$ cat src/rtl/if_id_stage_pkg.sv
// Shared pipeline definitions: IF/ID control state encoding, the NOP word
// injected on a squash, and the register-match helper used by hazard detection.
package if_id_stage_pkg;

    typedef enum logic [1:0] {
        ST_RUN   = 2'd0,
        ST_STALL = 2'd1,
        ST_FLUSH = 2'd2
    } id_state_e;

    localparam logic [31:0] NOP_INSTR = 32'h0000_0000;

    // True when register r is one of the instruction's source fields (rs or rt).
    function automatic logic reads_reg(input logic [31:0] instr, input logic [4:0] r);
        return (r == instr[25:21]) || (r == instr[20:16]);
    endfunction

endpackage

$ cat src/rtl/sat_counter.sv
// Event counter that saturates at all-ones instead of wrapping.
module sat_counter #(
    parameter int CNT_W = 16
) (
    input  logic             clk,
    input  logic             rst,
    input  logic             inc,
    output logic [CNT_W-1:0] count
);

    localparam logic [CNT_W-1:0] ONE = {{(CNT_W-1){1'b0}}, 1'b1};
    localparam logic [CNT_W-1:0] MAX = {CNT_W{1'b1}};

    logic [CNT_W-1:0] count_q;
    logic [CNT_W-1:0] count_d;

    // Next value: step on inc unless already pinned at the ceiling.
    always_comb begin
        count_d = count_q;
        if (inc && (count_q != MAX)) begin
            count_d = count_q + ONE;
        end else begin
            count_d = count_q;
        end
    end

    // Count register with asynchronous clear.
    always_ff @(posedge clk or posedge rst) begin
        if (rst) begin
            count_q <= {CNT_W{1'b0}};
        end else begin
            count_q <= count_d;
        end
    end

    assign count = count_q;

endmodule

$ cat src/rtl/if_id_stage.sv
// IF/ID pipeline register with load-use stall, branch flush and
// saturating stall/flush performance counters.
module if_id_stage
    import if_id_stage_pkg::*;
#(
    parameter int CNT_W = 16
) (
    input  logic             clk,
    input  logic             rst,
    input  logic [31:0]      instruction_IF,
    input  logic [31:0]      PC_sumado_IF,
    input  logic             MemRead_EX,
    input  logic [4:0]       rt_EX,
    input  logic             flush_req,
    output logic [31:0]      instruction_ID,
    output logic [31:0]      PC_sumado_ID,
    output logic             valid_ID,
    output logic             PC_write,
    output logic             bubble_ID,
    output logic [1:0]       state_ID,
    output logic [CNT_W-1:0] stall_count,
    output logic [CNT_W-1:0] flush_count
);

    id_state_e   state_q, state_d;
    logic [31:0] instr_q, instr_d;
    logic [31:0] pc_q, pc_d;
    logic        valid_q, valid_d;
    logic        hazard_s;
    logic        stall_s;

    // A squashed slot never matches, so a NOP after a flush cannot stall.
    assign hazard_s = MemRead_EX & valid_q & (rt_EX != 5'd0) & reads_reg(instr_q, rt_EX);
    assign stall_s  = hazard_s & ~flush_req;

    // FSM state register.
    always_ff @(posedge clk or posedge rst) begin
        if (rst) begin
            state_q <= ST_RUN;
        end else begin
            state_q <= state_d;
        end
    end

    // FSM next state: flush dominates stall, stall dominates run.
    always_comb begin
        state_d = ST_RUN;
        if (flush_req) begin
            state_d = ST_FLUSH;
        end else if (hazard_s) begin
            state_d = ST_STALL;
        end else begin
            state_d = ST_RUN;
        end
    end

    // FSM outputs: freeze fetch only on a stall; a flush lets the PC take the target.
    always_comb begin
        PC_write  = 1'b1;
        bubble_ID = hazard_s | flush_req;
        if (stall_s) begin
            PC_write = 1'b0;
        end else begin
            PC_write = 1'b1;
        end
    end

    assign state_ID = state_q;

    // Pipeline register next value: squash, hold, or advance.
    always_comb begin
        instr_d = instr_q;
        pc_d    = pc_q;
        valid_d = valid_q;
        if (flush_req) begin
            instr_d = NOP_INSTR;
            pc_d    = 32'h0000_0000;
            valid_d = 1'b0;
        end else if (hazard_s) begin
            instr_d = instr_q;
            pc_d    = pc_q;
            valid_d = valid_q;
        end else begin
            instr_d = instruction_IF;
            pc_d    = PC_sumado_IF;
            valid_d = 1'b1;
        end
    end

    // IF/ID pipeline register; reset discards any held instruction.
    always_ff @(posedge clk or posedge rst) begin
        if (rst) begin
            instr_q <= NOP_INSTR;
            pc_q    <= 32'h0000_0000;
            valid_q <= 1'b0;
        end else begin
            instr_q <= instr_d;
            pc_q    <= pc_d;
            valid_q <= valid_d;
        end
    end

    assign instruction_ID = instr_q;
    assign PC_sumado_ID   = pc_q;
    assign valid_ID       = valid_q;

    sat_counter #(.CNT_W(CNT_W)) u_stall_cnt (
        .clk   (clk),
        .rst   (rst),
        .inc   (stall_s),
        .count (stall_count)
    );

    sat_counter #(.CNT_W(CNT_W)) u_flush_cnt (
        .clk   (clk),
        .rst   (rst),
        .inc   (flush_req),
        .count (flush_count)
    );

endmodule

$ cat config.mk
export PLATFORM = asap7
export DESIGN_NAME = if_id_stage
export DESIGN_NICKNAME = d
export VERILOG_FILES = /design/src/rtl/if_id_stage_pkg.sv /design/src/rtl/sat_counter.sv /design/src/rtl/if_id_stage.sv
export SDC_FILE = /design/constraint.sdc
export NUM_CORES = 1
export LEC_CHECK = 0
export ABC_CLOCK_PERIOD_IN_PS = 280
export BUFFER_PORTS_ARGS = -buffer_cell BUFx3_ASAP7_75t_R
export CORE_MARGIN = 1
export CORE_UTILIZATION = 42
export CORNER = BC
export DETAILED_ROUTE_END_ITERATION = 8
export PLACE_DENSITY_LB_ADDON = 0.05
export SLEW_MARGIN = 25
export SYNTH_ARGS = -nofsm -noshare
export SYNTH_HDL_FRONTEND = slang
export SYNTH_SLANG_ARGS = --single-unit
$ cat constraint.sdc
# times in ps, capacitances in fF
create_clock -name clk -period 280 [get_ports clk]
set_input_delay 56 -clock clk [delete_from_list [all_inputs] [get_ports clk]]
set_output_delay 56 -clock clk [all_outputs]
set_load 2 [all_outputs]
== After elaboration in Yosys (flattened, before gate mapping) ==
Cells that the tools add are included.

* Input bits: 73
* Flip-flop bits (word level): 99
* Output and inout port bits: 101
* Memories: 0
* ROM bits: 0
* Latch bits: 0
* Bits in writable memories: 0

* Bitwise operators: 6
* Equality and inequality tests: 5
* Order comparisons: 0
* Multipliers: 0
* Add/sub/neg operators: 2
* Reduce and logical (&&, ||, !) cells: 4
* Multiplexer cells: 9
* Shift operators: 0
* Div/mod/pow operators: 0

{| class="wikitable"
|+ Operators with widths
! kind !! count
|-
| 32-bit 2-to-1 mux || 4
|-
| 16-bit by 1-bit adder with 16-bit output (second input constant) || 2
|-
| 16-bit inequality test (second input constant) || 2
|-
| 5-bit == test || 2
|-
| 5-bit nonzero test || 1
|-
| 1-bit AND || 4
|-
| 1-bit 2-to-1 mux || 4
|-
| 1-bit logical AND || 2
|-
| 2-bit 2-to-1 mux || 1
|-
| 2-bit inequality test (second input constant) || 1
|-
| 1-bit logical OR || 1
|-
| 1-bit inverter || 1
|-
| 1-bit OR || 1
|}

== Longest topological paths before layout ==
* Word-level depth: 5
* Mapped depth: 8
* Depth with buffers taken out: 5

== By module ==
Synthesis repeated with hierarchy kept, for this count alone.

* Cells, all modules: 634
* Area, all modules: 87.830 µm²

{| class="wikitable"
|+ Modules (own cells, without submodules)
! module !! area each (µm²) !! cells each !! sequential area each (µm²) !! instances
|-
| if_id_stage || 61.236 || 452 || 25.398 || 1
|-
| sat_counter || 13.297 || 91 || 6.065 || 2
|}

== Least setup slack after synthesis ==
Ideal clock, no wire load.

* Kind: input port to output port
* Start point: input port rt_EX[2]
* End point: output port PC_write
* Data arrival time: 191.2 ps
* Setup slack: 32.8 ps
* Buffers on the path: 2
* Cell stages on the path: 6
* Path through: XNOR2x2 > OR5x1 > AO21x2 > OR2x2 > BUFx4f > BUFx3

* Word-level cells in the longest chain between the ends: 5
* Elaborated cells on any way between the ends: 8
* Those cells by class: 2 x eq/ne; 1 x mux; 3 x bitwise; 2 x reduce/logical

{| class="wikitable"
|+ Ends and longest elaborated chain
! what !! RTL line !! RTL
|-
| start: declaration || if_id_stage.sv:13 || <nowiki>input logic [4:0] rt_EX,</nowiki>
|-
| 5-bit nonzero test or 5-bit == test (tied branches) || if_id_stage.sv:33, if_id_stage_pkg.sv:15 ||
|-
| 1-bit AND or 1-bit logical OR (tied branches) || if_id_stage.sv:33, if_id_stage_pkg.sv:15 ||
|-
| 1-bit AND (*) || if_id_stage.sv:33 || <nowiki>assign hazard_s = MemRead_EX & valid_q & (rt_EX != 5'd0) & reads_reg(instr_q, rt_EX);</nowiki>
|-
| 1-bit AND (*) || if_id_stage.sv:34 || <nowiki>assign stall_s = hazard_s & ~flush_req;</nowiki>
|-
| 1-bit 2-to-1 mux (*) || if_id_stage.sv:61 || <nowiki>if (stall_s) begin</nowiki>
|-
| end: declaration || if_id_stage.sv:18 || <nowiki>output logic PC_write,</nowiki>
|}

Every way passes the cells marked *; elsewhere a longest branch is shown, timed or not.

== Worst setup path in the final report ==
* Start point: register instr_q[23], in the netlist instruction_ID[23]
* End point: register instr_q[6], in the netlist instruction_ID[6]

* Word-level cells in the longest chain between the ends: 4

{| class="wikitable"
|+ Ends and longest elaborated chain
! what !! RTL line !! RTL
|-
| start: declaration || if_id_stage.sv:26 || <nowiki>logic [31:0] instr_q, instr_d;</nowiki>
|-
| start signal: assignment || if_id_stage.sv:97 || <nowiki>instr_q <= instr_d;</nowiki>
|-
| 5-bit == test || if_id_stage_pkg.sv:15 || <nowiki>return (r == instr[25:21]) || (r == instr[20:16]);</nowiki>
|-
| 1-bit logical OR || if_id_stage_pkg.sv:15 ||
|-
| 1-bit AND || if_id_stage.sv:33 ||
|-
| 2-bit inequality test (no source line) || -- ||
|}

Every way passes these cells.
A chain may end at the register's enable or synchronous reset.

==> results.sh <==
export IMPL_drt_pass1_iterations=4
export IMPL_synth_cell_types=25
export IMPL_clock_tree_from_tritoncts="built"
export IMPL_fill_cell_instance_count_of_the_final_layout=944
export IMPL_dp_slack_ps=33.3
export IMPL_netlist_top_cells_area="DFFASRHQNx1 52%, OAI22x1 13%, NAND2x1 7.8%, XNOR2x2 7.3%, INVx1 6.3%"
export IMPL_r2r_path_end="instruction_ID[6]$_DFFE_PP0P_"
export IMPL_combined_area_of_the_multi_input_logic_cells_um2=27.9
export IMPL_floorplan_initialDensity_pct=42.8
export IMPL_timing_hold_worst_class="in -> reg"
export IMPL_power_frac_seq_pct=41.2
export IMPL_leakage_nw=49.0
export IMPL_cellPowerDensity_nw_per_um2=13300
export IMPL_max_clock_path_buffers=2
export IMPL_total_power_mw=1.29
export IMPL_finalSetupViolations=33
export IMPL_grt_util_all_layers_pct=8.32
export IMPL_timing_setup_tns_ps=-418
export IMPL_drive_gt1_share_pct=34.7
export IMPL_grt_pass1_vias=4989
export IMPL_post_route_min_period_ps=303
export IMPL_core_um2=170
export IMPL_worst_setup_path_startpoint="instruction_ID[23]$_DFFE_PP0P_"
export IMPL_synth_most_common_cell="INVx1"
export IMPL_level_count_of_the_clock_h_tree=3
export IMPL_critical_path_class="reg -> reg"
export IMPL_drtAntennaViolNets=0
export IMPL_r2r_setup_slack_ps=-23
export IMPL_final_min_period_over_clock_period_pct=108
export IMPL_vias_per_cell=6.15
export IMPL_fp_dieArea_um2=230
export IMPL_grt_max_degree=100
export IMPL_last_element_of_the_critical_path="instruction_ID[6]$_DFFE_PP0P_"
export IMPL_globalplace_congestion=0.551
export IMPL_layout_setup_ws_ps=-22.6
export IMPL_ys_warnings_count=1
export IMPL_clock_sink_count=99
export IMPL_synthArstFlopShare_pct=100
export IMPL_outcome="finished, violations left"
export IMPL_drtIter0Drc=106
export IMPL_cts_buffers=9
export IMPL_ios=174
export IMPL_share_comb_of_total_power_pct=30.9
export IMPL_synth_top_area_cell="DFFASRHQNx1"
export IMPL_sw_frac_of_total_pct=32.2
export IMPL_hold_ws_ps=11.4
export IMPL_cap_viol_max_count=0
export IMPL_global_route_overflow_total=0
export IMPL_drc=0
export IMPL_drv_slew=0
export IMPL_max_vdd_ir_drop_v=0.00469
export IMPL_sequential_cell_area_fraction_in_the_yosys_report_pct=51.6
export IMPL_syn_mean_instance_area_um2=0.157
export IMPL_violated_checks="negative setup slack"
export IMPL_crit_arrival_ps=335
export IMPL_timing_critical_path_required_ps=312
export IMPL_grt_setup_unrepaired="yes"
export IMPL_critPathLaunchType="register"
export IMPL_routedWlPerCell_um=1.86
export IMPL_std_cell_rows=48
export IMPL_timing_hold_worst_start="flush_req"
export IMPL_final_seq_area_um2=37.5
export IMPL_maxClockFrequency_mhz=3310
export IMPL_routed_wirelength_um=1570
export IMPL_synth_top_cells_by_count="104 x INVx1, 99 x DFFASRHQNx1, 65 x NAND2x1"
export IMPL_synthesis_instances=463
export IMPL_timing_worst_slew_pin_value_ps=241
export IMPL_io_buffer_count=173
export IMPL_netlist_area_um2=72.7
export IMPL_ys_flop_type="DFFASRHQNx1"
export IMPL_hold_violation_count_in_the_final_report=0
export IMPL_pwr_share_clk_pct=27.9
export IMPL_crit_path_max_fanout=65
export IMPL_die_height_um=15.2
export IMPL_worst_slew_margin_rel_pct=24.6
export IMPL_timing_reg2reg_worst_path_depth=6
export IMPL_num_antenna_cells=0
export IMPL_route_vias_total=5186
export IMPL_clkLatencyLatePin_ps=49
export IMPL_synth_largest_type_area_fraction_pct=51.6
export IMPL_syn_to_final_growth_pct=33.4
export IMPL_clock_skew_final_ps=3.52
export IMPL_ctsRootBufferMaster="BUFx4"
export IMPL_clk_transition_reported_paths_ps=21
export IMPL_dp_hpwl_um=1130
export IMPL_die_w_um=15.2
export IMPL_timing_rr_start="instruction_ID[23]$_DFFE_PP0P_"
export IMPL_flip_flop_and_latch_count_after_synthesis=99
export IMPL_power_internal_mw=0.873
export IMPL_end_kind="register"
export IMPL_grt_first_pass_wirelength_um=2460
export IMPL_power_switching_mw=0.414
export IMPL_design_final_nets=815
[cell type report]
type / instances / share of cell area (%)
flip-flops and latches: 99 / 38.7
multi-input cells: 234 / 28.7
repair buffers: 195 / 18.4
inverters: 104 / 4.72
tie cells: 99 / 4.46
well taps: 96 / 2.88
clock buffers: 14 / 2.03
clock inverters: 2 / 0.150
[registers in the layout (all words and copies together) (netlist names)]
name,flops
u_flush_cnt.count,16
u_stall_cnt.count,16
instruction_ID,32
PC_sumado_ID,32
state_ID,2
valid_ID,1
[per-layer routing]
layer	share of wire [%]	wire length (µm)	GRT usage, %
M7	0	0	0
M6	0	0	0
M5	5.5	86	3.48
M4	12	193	4.23
M3	45	704	14.9
M2	37	580	18.7
[critical path, cell delays in order, from the launching register on]
cell and delay [ps]:
DFFASRHQNx1 50, XNOR2x2 28, OR5x1 37, AO21x2 22, OR2x6 20, BUFx24 21, OAI22x1 33
[layout by cell type (no fill, tap or decap), types with 7 or more instances in the layout]
cell and instances:
OAI22x1 64, BUFx4 9, INVx1 102, OR4x1 14, BUFx3 190, OR5x1 15
XNOR2x2 33, TIEHIx1 99, OR3x1 10, NAND2x1 65, DFFASRHQNx1 99, NOR2x1 7
[power groups by stage]
stage | Clock, mW | Combinational, mW | Sequential [mW]
after detailed placement | 0 | 0.389 | 0.545
final | 0.359 | 0.397 | 0.531
after global routing | 0.382 | 0.415 | 0.536
after CTS | 0.367 | 0.395 | 0.531
after floorplan | 0 | 0.236 | 0.542
after global placement | 0 | 0.387 | 0.544
[metrics by stage]
stage          area (µm²)  instances  utilization [%]
2_1_floorplan        77.0        561                -
3_3_place_gp         93.2        812             54.8
3_5_place_dp         93.2        812             54.8
4_1_cts              96.0        836             56.4
5_1_grt              97.0        843             57.1
6_report             97.0        843             57.1
[cells by family (layout without fill, tap and decap cells)]
family                 after synthesis  count (layout)  share of synthesized area, %
AO/OA/AOI/OAI                       75              75                          14.5
other                                1              99                        0.0601
XOR/XNOR                            33              33                          7.28
buffers and inverters              129             315                          10.3
flip-flops                          99              99                          51.6
AND/OR/NAND/NOR                    126             126                          16.3
[timing repair]
item / 4_1_cts / 5_1_grt
endpoints found under the setup margin: 2 / 2
hold buffers: 0 / 0
setup buffers: 8 / 6
gates resized for setup: 0 / 3
pin swaps: 0 / 7
[worst min-delay path by stage]
stage | end | slack (ps) | depth (start not counted)
3_5_place_dp | PC_sumado_ID[29]$_DFFE_PP0P_ | 38 | 1
2_1_floorplan | PC_sumado_ID[0]$_DFFE_PP0P_ | 37 | 1
6_report | state_ID[1]$_DFF_PP0_ | 11 | 1
5_1_grt | state_ID[1]$_DFF_PP0_ | 8 | 1
3_3_place_gp | instruction_ID[7]$_DFFE_PP0P_ | 38 | 1
4_1_cts | state_ID[1]$_DFF_PP0_ | 9 | 1
No activity file was read; power rests on OpenSTA's default activity.
